==> src/rtl/vga_timing_driver.sv <==
// rtl/vga_timing_driver.sv - 640x480@60 VGA timing generator and RRRGGGBB colour expander for the board DAC
module vga_timing_driver #(
    parameter int CLK_DIV  = 2,
    parameter int H_ACTIVE = 640,
    parameter int H_FP     = 16,
    parameter int H_SYNC   = 96,
    parameter int H_BP     = 48,
    parameter int V_ACTIVE = 480,
    parameter int V_FP     = 10,
    parameter int V_SYNC   = 2,
    parameter int V_BP     = 33
) (
    input  logic       clk,
    input  logic       rst_n,
    input  logic [7:0] color_in,
    output logic [9:0] current_pixel_x,
    output logic [9:0] current_pixel_y,
    output logic       pixel_tick,
    output logic       frame_start,
    output logic       vga_clk,
    output logic [7:0] vga_r,
    output logic [7:0] vga_g,
    output logic [7:0] vga_b,
    output logic       vga_hs,
    output logic       vga_vs,
    output logic       vga_blank_n,
    output logic       vga_sync_n
);

    localparam int H_TOTAL = H_ACTIVE + H_FP + H_SYNC + H_BP;
    localparam int V_TOTAL = V_ACTIVE + V_FP + V_SYNC + V_BP;
    localparam int DIV_W   = $clog2(CLK_DIV);

    localparam logic [DIV_W-1:0] DIV_LAST = DIV_W'(CLK_DIV - 1);
    localparam logic [DIV_W-1:0] DIV_HALF = DIV_W'(CLK_DIV / 2);

    localparam logic [9:0] X_LAST   = 10'(H_TOTAL - 1);
    localparam logic [9:0] Y_LAST   = 10'(V_TOTAL - 1);
    localparam logic [9:0] X_ACT    = 10'(H_ACTIVE);
    localparam logic [9:0] Y_ACT    = 10'(V_ACTIVE);
    localparam logic [9:0] HS_START = 10'(H_ACTIVE + H_FP);
    localparam logic [9:0] HS_END   = 10'(H_ACTIVE + H_FP + H_SYNC - 1);
    localparam logic [9:0] VS_START = 10'(V_ACTIVE + V_FP);
    localparam logic [9:0] VS_END   = 10'(V_ACTIVE + V_FP + V_SYNC - 1);

    logic [DIV_W-1:0] div;
    logic [DIV_W-1:0] div_nxt;
    logic             tick_nxt;
    logic             x_wrap;
    logic             y_wrap;
    logic [9:0]       x_nxt;
    logic [9:0]       y_nxt;
    logic             active0;
    logic             hs0;
    logic             vs0;
    logic [2:0]       r3;
    logic [2:0]       g3;
    logic [1:0]       b2;

    assign r3 = color_in[7:5];
    assign g3 = color_in[4:2];
    assign b2 = color_in[1:0];

    assign vga_sync_n = 1'b0;

    // Next-state values; everything registered below is derived from these so
    // the stage-0 flags always describe the coordinates held in x/y.
    always_comb begin
        div_nxt  = (div == DIV_LAST) ? '0 : div + 1'b1;
        tick_nxt = (div_nxt == DIV_LAST);
        x_wrap   = (current_pixel_x == X_LAST);
        y_wrap   = (current_pixel_y == Y_LAST);
        x_nxt    = current_pixel_x;
        y_nxt    = current_pixel_y;
        if (pixel_tick) begin
            x_nxt = x_wrap ? 10'd0 : current_pixel_x + 10'd1;
            if (x_wrap) begin
                y_nxt = y_wrap ? 10'd0 : current_pixel_y + 10'd1;
            end
        end
    end

    always_ff @(posedge clk) begin
        if (!rst_n) begin
            div             <= '0;
            pixel_tick      <= 1'b0;
            frame_start     <= 1'b0;
            vga_clk         <= 1'b0;
            current_pixel_x <= 10'd0;
            current_pixel_y <= 10'd0;
            active0         <= 1'b1;
            hs0             <= 1'b1;
            vs0             <= 1'b1;
        end else begin
            div             <= div_nxt;
            pixel_tick      <= tick_nxt;
            frame_start     <= tick_nxt && (x_nxt == X_LAST) && (y_nxt == Y_LAST);
            // High for the second half of the pixel period: rising edge mid-pixel.
            vga_clk         <= (div_nxt >= DIV_HALF);
            current_pixel_x <= x_nxt;
            current_pixel_y <= y_nxt;
            active0         <= (x_nxt < X_ACT) && (y_nxt < Y_ACT);
            hs0             <= !((x_nxt >= HS_START) && (x_nxt <= HS_END));
            vs0             <= !((y_nxt >= VS_START) && (y_nxt <= VS_END));
        end
    end

    // Output stage: colour and flags of the same pixel land together, one pixel late.
    always_ff @(posedge clk) begin
        if (!rst_n) begin
            vga_r       <= 8'd0;
            vga_g       <= 8'd0;
            vga_b       <= 8'd0;
            vga_hs      <= 1'b1;
            vga_vs      <= 1'b1;
            vga_blank_n <= 1'b0;
        end else if (pixel_tick) begin
            vga_r       <= active0 ? {r3, r3, r3[2:1]} : 8'd0;
            vga_g       <= active0 ? {g3, g3, g3[2:1]} : 8'd0;
            vga_b       <= active0 ? {b2, b2, b2, b2}  : 8'd0;
            vga_hs      <= hs0;
            vga_vs      <= vs0;
            vga_blank_n <= active0;
        end
    end

endmodule

==> config.mk <==
export PLATFORM = ihp-sg13g2
export DESIGN_NAME = vga_timing_driver
export DESIGN_NICKNAME = d
export VERILOG_FILES = /design/src/rtl/vga_timing_driver.sv
export SDC_FILE = /design/constraint.sdc
export NUM_CORES = 1
export LEC_CHECK = 0
export CAP_MARGIN = 10
export CORE_MARGIN = 22
export CORE_UTILIZATION = 60
export CTS_CLUSTER_SIZE = 4
export DETAILED_ROUTE_END_ITERATION = 10
export DONT_BUFFER_PORTS = 1
export GPL_TIMING_DRIVEN = 0
export PLACE_DENSITY = 0.79
export SYNTH_ARGS = -nofsm -noshare
export SYNTH_HDL_FRONTEND = slang
export SYNTH_SLANG_ARGS = --single-unit
==> constraint.sdc <==
create_clock -name clk -period 2.6 [get_ports clk]
set_input_delay 0.39 -clock clk [delete_from_list [all_inputs] [get_ports clk]]
set_output_delay 0.39 -clock clk [all_outputs]
set_load 0.02 [all_outputs]
# --- After elaboration in Yosys (flattened, before gate mapping) ---
# Cells that the tools add are included.
totals:
  regBits: 53
  in_bits: 10
op_classes:
  add_sub_neg: 3
  magnitude_cmp: 7
  eq_ne: 4
  muxes: 9
  n_reduce_logical: 7
ops:
  columns: ["op", "count"]
  rows:
  - ["$mux W10", 5]
  - ["$eq A10 B10 Y1 const B", 4]
  - ["$mux W8", 3]
  - ["$add A10 B1 Y10 const B", 2]
  - ["$ge A10 B10 Y1 const B", 1]
  - ["$ge A10 B9 Y1 const B", 1]
  - ["$le A10 B10 Y1 const B", 1]
  - ["$le A10 B9 Y1 const B", 1]
  - ["$lt A10 B10 Y1 const B", 1]
  - ["$lt A10 B9 Y1 const B", 1]
  - ["$logic_and A1 B1 Y1", 5]
  - ["$logic_not A1 Y1", 2]
  - ["$add A1 B1 Y1 const B", 1]
  - ["$ge A1 B1 Y1 const B", 1]
  - ["$mux W1", 1]

# --- Longest topological paths before layout ---
# Gate-level depths: netlist (run 1).
depth:
  depth_word: 7
  mapped_depth: 7

# --- Worst setup path before layout (run 1) ---
# OpenSTA, ideal clock, no wires.
synth_timing:
  kind: "register to register"
  startpoint: "register, netlist name vga_clk"
  endpoint: "register vs0"
  setup_time_ns: 0.124
  arrival_ns: 1.335
  required_time_ns: 2.476
  path_slack_ns: 1.141
  stages_incl_launch_ff: 8
  period_less_slack_ns: 1.459
  cell_sequence: "dfrbpq_1 buf_8 nand4_1 nor3_2 nand3_1 xnor2_1 or3_1 or4_1"
synth_lines:
  columns: ["element", "line_no", "source"]
  rows:
  - ["to (signal assigned)", "104", "vs0 <= !((y_nxt >= VS_START) && (y_nxt <= VS_END));"]
  - ["to (decl)", "55", "logic vs0;"]

==> impl_metrics.csv, run 1 <==
group,metric,value,unit
status,status,"completed",
worst_setup_path,cp_num_cells,8,
worst_setup_path,crit_fanout,8,
drt,wl,6467,um
power_and_ir_drop,p_leak,110.9,nW
clocking,postCtsHoldBufs,0,
timing,fin_crit_sh,71.95,%
timing,fin_setup_tns,0,ps
clocking,h-tree-depth,3,
finish,antenna_cells,0,
placement,hpwl,5341,um
power_and_ir_drop,p_sw_share,16.59,%
worst_setup_path,r2r-start,"vga_clk",
timing,finalHoldWorstSlack,250.0,ps
worst_setup_path,cpPeakStageDelay,270,ps
power_and_ir_drop,p_int,904.7,uW
power_and_ir_drop,cellPowerDensity,279.5,mW/mm^2
yosys,synth_top_area_cell,"dfrbpq_1",
timing,final-hold-violation-count,0,
power_and_ir_drop,clockPowerShare,23.6,%
floorplanning,start_util,63.26,%
floorplanning,core,0.005412,mm^2
clocking,cts_root_buf,"buf_4",
grt,grt_pass1_wl,9900,um
floorplanning,die-area,0.01429,mm^2
yosys,synth_top_area_share,51.52,%
finish,area_delta_synth_final,13.35,%
worst_setup_path,rr_endpoint,"vs0",
yosys,avgSynthCellArea,15.85,um^2
finish,drive_gt1_share,4.059,%
drt,post_drt_wl_per_cell,23.86,um
placement,globalplace.congestion,0.5138,
yosys,netlist_instances,216,
clocking,cts_setup_buffers,0,
finish,num-nets-final,279,
clocking,cts_buffers,9,
timing,post-route-min-period,1871,ps
timing,rsz0062_at_grt,"no",
clocking,clock_latency,220,ps
drt,drt_iter0_markers,42,
finish,n_fill_cell,257,
floorplanning,chipWidth,119.5,um
power_and_ir_drop,seq_power_share,71.4,%
clocking,path_clk_slew,40,ps
yosys,synth_area_leaders,"dfrbpq_1 (52%), nor2_1 (7.0%), buf_1 (5.3%), xnor2_1 (3.8%), nand2_1 (3.6%)",
timing,max-slew-margin-rel,81.32,%
worst_hold_path,holdPathEnd,"vga_vs",
drt,remaining_drc_errors,0,
worst_hold_path,min_path_cells,1,
floorplanning,die_h,119.5,um
power_and_ir_drop,switchingPower,179.9,uW
finish,fin_cells,271,
finish,finalInstanceArea,0.003881,mm^2
worst_setup_path,reg2regPathDepth,8,
yosys,synth_common_cells,"dfrbpq_1 (36), nor2_1 (33), buf_1 (25), nand2_1 (17), a21oi_1 (11)",
run,cap_violations,0,
timing,drv_fanout,0,
floorplanning,io_pins,61,
worst_setup_path,cp_slowest_cell,"dfrbpq_1",
timing,skew,5.393,ps
worst_setup_path,crit_required,2700,ps
worst_hold_path,min_from,"rst_n",
yosys,synth_seq_cells,36,
yosys,yosysWarnings,1,
yosys,synth.cell_area,0.003424,mm^2
worst_setup_path,cp_top_family,"simple AND/OR/NAND/NOR gates",
yosys,synth_flop_cell,"dfrbpq_1",
worst_setup_path,cp-start-kind,"flip-flop",
placement,numPortBuffers,0,
worst_setup_path,critPathKind,"reg2reg",
timing,fmax,534.5,MHz
drt,num_vias,1447,
timing,setup_violations,0,
clocking,cts_tree,"done",
clocking,cts_resized,0,
grt,grt_pass1_vias,1469,
worst_hold_path,hp-class,"in2reg",
grt,grt_overflow_total,0,
timing,finalMaxSlewViolations,0,
floorplanning,row_count,19,
timing,tightest_slew,468.3,ps
worst_setup_path,cp.buffers_inverters,2,
worst_setup_path,endpoint_kind,"flip-flop",
drt,dr.pass1.iters,4,
power_and_ir_drop,power_frac_comb,5.0,%
clocking,cts.path.max_buffers,2,
worst_setup_path,reg2reg_slack,730,ps
yosys,synthDistinctLibCells,29,
drt,drt-vias-per-instance,5.339,
yosys,yosysMostFrequentCell,"dfrbpq_1",
power_and_ir_drop,peakVddDrop,1.605,mV
grt,antenna_found_initial,0,
worst_setup_path,worstPathArrival,1970,ps
grt,gr-usage-all-layers,6.549,%
drt,drtAntennaViolNets,0,
floorplanning,taps,0,
grt,grt_max_degree,9,
clocking,cts.sinks,36,
worst_setup_path,path_cells,"buf_8 > buf_1 > nand4_1 > nor3_2 > nand3_1 > xnor2_1 > or3_1 > or4_1",
placement,placed_area,0.003729,mm^2
yosys,ys_seq_area_share,51.52,%
placement,dp_cells,258,
==> cells by family after synthesis <==
kind of cell,synth area share [%]
xor+xnor,5.936
compound gates,8.576
buf+inv,7.420
flops,51.52
simple gates,26.13
other cells,0.4240
==> power groups by stage <==
stage / registers, mW / logic (mW) / clock network, mW
6_report: 0.774 / 0.0544 / 0.256
3_5_place_dp: 0.784 / 0.0542 / 0
4_1_cts: 0.775 / 0.0543 / 0.264
2_1_floorplan: 0.779 / 0.0427 / 0
5_1_grt: 0.776 / 0.0622 / 0.281
3_3_place_gp: 0.783 / 0.0505 / 0
==> how the worst max path moves through the flow <==
stage                  from  end  slack [ps]
floorplan           vga_clk  vs0        1140
global placement    vga_clk  vs0         950
detailed placement  vga_clk  vs0         740
CTS                 vga_clk  vs0         720
global route        vga_clk  vs0         570
finish              vga_clk  vs0         730
==> worst register-to-register path, stage delays in order, from the launching register on <==
cell and delay [ps]:
dfrbpq_1 270, buf_8 120, buf_1 170, nand4_1 250, nor3_2 220, nand3_1 220
xnor2_1 170, or3_1 170, or4_1 180
==> sequential cells by signal, summed over array words and instances (netlist names) <==
| signal | cells |
|---|---|
| current_pixel_x | 10 |
| current_pixel_y | 10 |
| vga_g | 3 |
| vga_r | 3 |
| vga_b | 2 |
| active0 | 1 |
| frame_start | 1 |
| hs0 | 1 |
| vga_blank_n | 1 |
| vga_clk | 1 |
| vga_hs | 1 |
| vga_vs | 1 |
| vs0 | 1 |
==> stage by stage <==
step                utilization [%]  setup WS (ps)  total power, mW
finish                        71.71          729.2            1.085
global route                  71.71          566.5            1.119
CTS                           71.71          723.4            1.094
detailed placement            68.89          737.2           0.8380
global placement              67.95          948.2           0.8337
floorplan                         -           1141           0.8221
==> final cells by class <==
class                           instances  area, um^2  area share (%)
Sequential cell                        36        1764           45.44
Clock buffer                            9       130.6           3.366
Timing Repair Buffer                    7       50.80           1.309
Multi-Input combinational cell        143        1392           35.86
Inverter                                9       48.99           1.262
Clock inverter                          4       21.77          0.5610
Tie cell                               37       268.5           6.919
Buffer                                 26       205.0           5.283
==> cells in the final DEF (no fill, tap or decap), types with 4 or more instances in the layout <==
cell type and n:
nor2_1 33, tiehi 36, o21ai_1 6, xor2_1 5, inv_1 13, nand2_1 17, buf_1 32, xnor2_1 9
nand4_1 5, and2_1 6, buf_4 9, nor4_1 5, nand3_1 8, a21oi_1 11, dfrbpq_1 36, nor3_1 4
a22oi_1 9
==> metal layers <==
| layer | vias to the layer above | wire length, um | global-route usage [%] |
|---|---|---|---|
| Metal5 | - | 0 | 0 |
| Metal4 | 0 | 39 | 0 |
| Metal3 | 13 | 2866 | 10.34 |
| Metal2 | 617 | 3561 | 16.66 |
| Metal1 | 817 | - | - |
Note: power is estimated with default switching activity, not from simulation.
==> run 2, diff against run 1 <==
Settings changed: CORE_UTILIZATION 60 to 55, PLACE_DENSITY 0.79 to 0.76.
Clock period 2.6 ns to 1.65 ns, I/O delays scaled along.
==> run 2 against run 1 <==
Final cell count up 3.0%; critical path type unchanged; first-iteration DRC count grew to 3.1 times the previous value; die area grew 5.7%; clock-buffer cell count stayed put; fmax grew 19%; cell area rose by 2.4%.
==> impl_metrics.csv, run 2 (synthesis gave the netlist of run 1 again) <==
group,metric,value,unit
status,status,"completed",
drt,remaining_drc_errors,0,
drt,dr_wl_metal4,225,um
finish,num-nets-final,287,
grt,use_metal3,10.03,%
timing,fmax,638.0,MHz
drt,post_drt_wl_per_cell,24.80,um
finish,drive_gt1_share,7.168,%
finish,final_common_cell,"buf_1",
timing,finalMaxSlewViolations,0,
worst_hold_path,hp-class,"in2reg",
drt,drt_iter0_markers,130,
worst_setup_path,critPathKind,"reg2reg",
clocking,cts_buffers,9,
grt,grt_max_degree,9,
finish,antenna_cells,0,
drt,wl_metal3,3178,um
power_and_ir_drop,cellPowerDensity,431.5,mW/mm^2
worst_setup_path,crit_required,1750,ps
worst_setup_path,crit_fanout,8,
placement,numPortBuffers,0,
floorplanning,start_util,57.53,%
worst_setup_path,rr_endpoint,"vs0",
grt,grt_overflow_total,0,
timing,tightest_slew,519.0,ps
floorplanning,row_count,20,
power_and_ir_drop,p_leak,136.3,nW
drt,wl_metal2,3513,um
grt,metal2_usage,16.30,%
finish,final_cell_mix,"buf_1 (37), tiehi (36), dfrbpq_1 (35)",
timing,finalWorstSetupSlack,82.58,ps
power_and_ir_drop,peakVddDrop,2.235,mV
worst_setup_path,r2r-start,"vga_clk",
power_and_ir_drop,finalPower,1.715,mW
worst_hold_path,min_path_cells,1,
timing,final-hold-violation-count,0,
run,cap_violations,0,
floorplanning,io_pins,61,
placement,place_ws,-263.2,ps
clocking,cts.sinks,36,
clocking,cts_root_buf,"buf_4",
finish,n_fill_cell,309,
floorplanning,die_h,122.9,um
finish,area_delta_synth_final,16.11,%
timing,fin_setup_tns,0,ps
drt,drtAntennaViolNets,0,
floorplanning,chipWidth,122.9,um
timing,max-slew-margin-rel,79.30,%
clocking,clock_latency,220,ps
timing,rsz0062_at_grt,"no",
timing,drv_fanout,0,
worst_setup_path,endpoint_kind,"flip-flop",
clocking,cts_tree,"done",
floorplanning,taps,0,
finish,top_regs,"current_pixel_x (10), current_pixel_y (10)",
clocking,cts.path.max_buffers,2,
worst_setup_path,reg2regPathDepth,8,
worst_setup_path,reg2reg_slack,80,ps
finish,finalInstanceArea,0.003975,mm^2
floorplanning,die-area,0.01510,mm^2
timing,setup_violations,0,
grt,grt-busiest-layer,"Metal2",
placement,hpwl,5435,um
grt,antenna_found_initial,0,
grt,grt_pass1_wl,10610,um
worst_hold_path,min_from,"rst_n",
drt,wl,6918,um
floorplanning,core,0.005951,mm^2
worst_setup_path,worstPathArrival,1670,ps
clocking,path_clk_slew,40,ps
timing,skew,4.064,ps
grt,gr-usage-all-layers,6.386,%
placement,globalplace.congestion,0.5471,
worst_setup_path,cp-start-kind,"flip-flop",
placement,placed_area,0.003729,mm^2
timing,fin_crit_sh,95.00,%
drt,drt-vias-per-instance,5.659,
clocking,h-tree-depth,3,
grt,metal4_usage,0,%
worst_hold_path,holdPathEnd,"vga_vs",
timing,post-route-min-period,1567,ps
timing,finalHoldWorstSlack,108.0,ps
drt,num_vias,1579,
grt,grt_pass1_vias,1515,
drt,dr.pass1.iters,4,
run 2: changes by cell type in the layout (fill, tap and decap cells not counted):
cell,previous run,this run
buf_2,0,2
buf_4,9,10
and2_2,0,1
nor2_1,33,30
nor2_2,0,3
dfrbpq_1,36,35
and2_1,6,5
nor4_1,5,4
buf_1,32,37
dfrbpq_2,0,1
nor4_2,0,1
run 2: stage by stage:
step	utilization, %	instances
after global placement	61.80	251
after detailed placement	62.65	258
after floorplan	-	251
after global routing	66.80	279
final	66.80	279
after CTS	66.04	275
run 2: how the worst max path moves through the flow:
stage          end  cells past startpoint    start
2_1_floorplan  vs0                      7  vga_clk
3_3_place_gp   vs0                      7  vga_clk
3_5_place_dp   vs0                      8  vga_clk
4_1_cts        vs0                      8  vga_clk
5_1_grt        vs0                      8  vga_clk
6_report       vs0                      8  vga_clk
run 2: repair_timing:
| action | 4_1_cts | 5_1_grt |
|---|---|---|
| resized for setup | 4 | 4 |
| setup buffers | 4 | 4 |
| cloned | 0 | 0 |
| pin swaps | 2 | 3 |
| setup endpoints to repair | 8 | 5 |
| hold buffers | 0 | 0 |
run 2: routing by layer:
metal   part of all wire (%)  vias to the layer above
Metal5                     0                        -
Metal1                     -                      836
Metal3                    46                       53
Metal2                    51                      690
Metal4                   3.3                        0
run 2: worst max-delay path, cell delays in order (launching register included):
cell,delay [ps]
dfrbpq_2,230
buf_8,90
buf_2,110
nand4_1,150
nor3_2,150
nand3_1,180
xnor2_1,180
or3_1,170
or4_1,180
run 2: power by group:
group	internal (mW)	switching, mW
sequential	1.19	0.0296
combinational	0.0283	0.0579
clock	0.207	0.201
run 2: layout make-up:
class	instances	area [um^2]	area share [%]
inverter	9	48.99	1.232
sequential	36	1765	44.41
clock inverter	4	21.77	0.5477
multi-input combinational	143	1415	35.60
buffer	26	205.0	5.157
timing repair buffer	15	119.8	3.012
tie	37	268.5	6.755
clock buffer	9	130.6	3.286
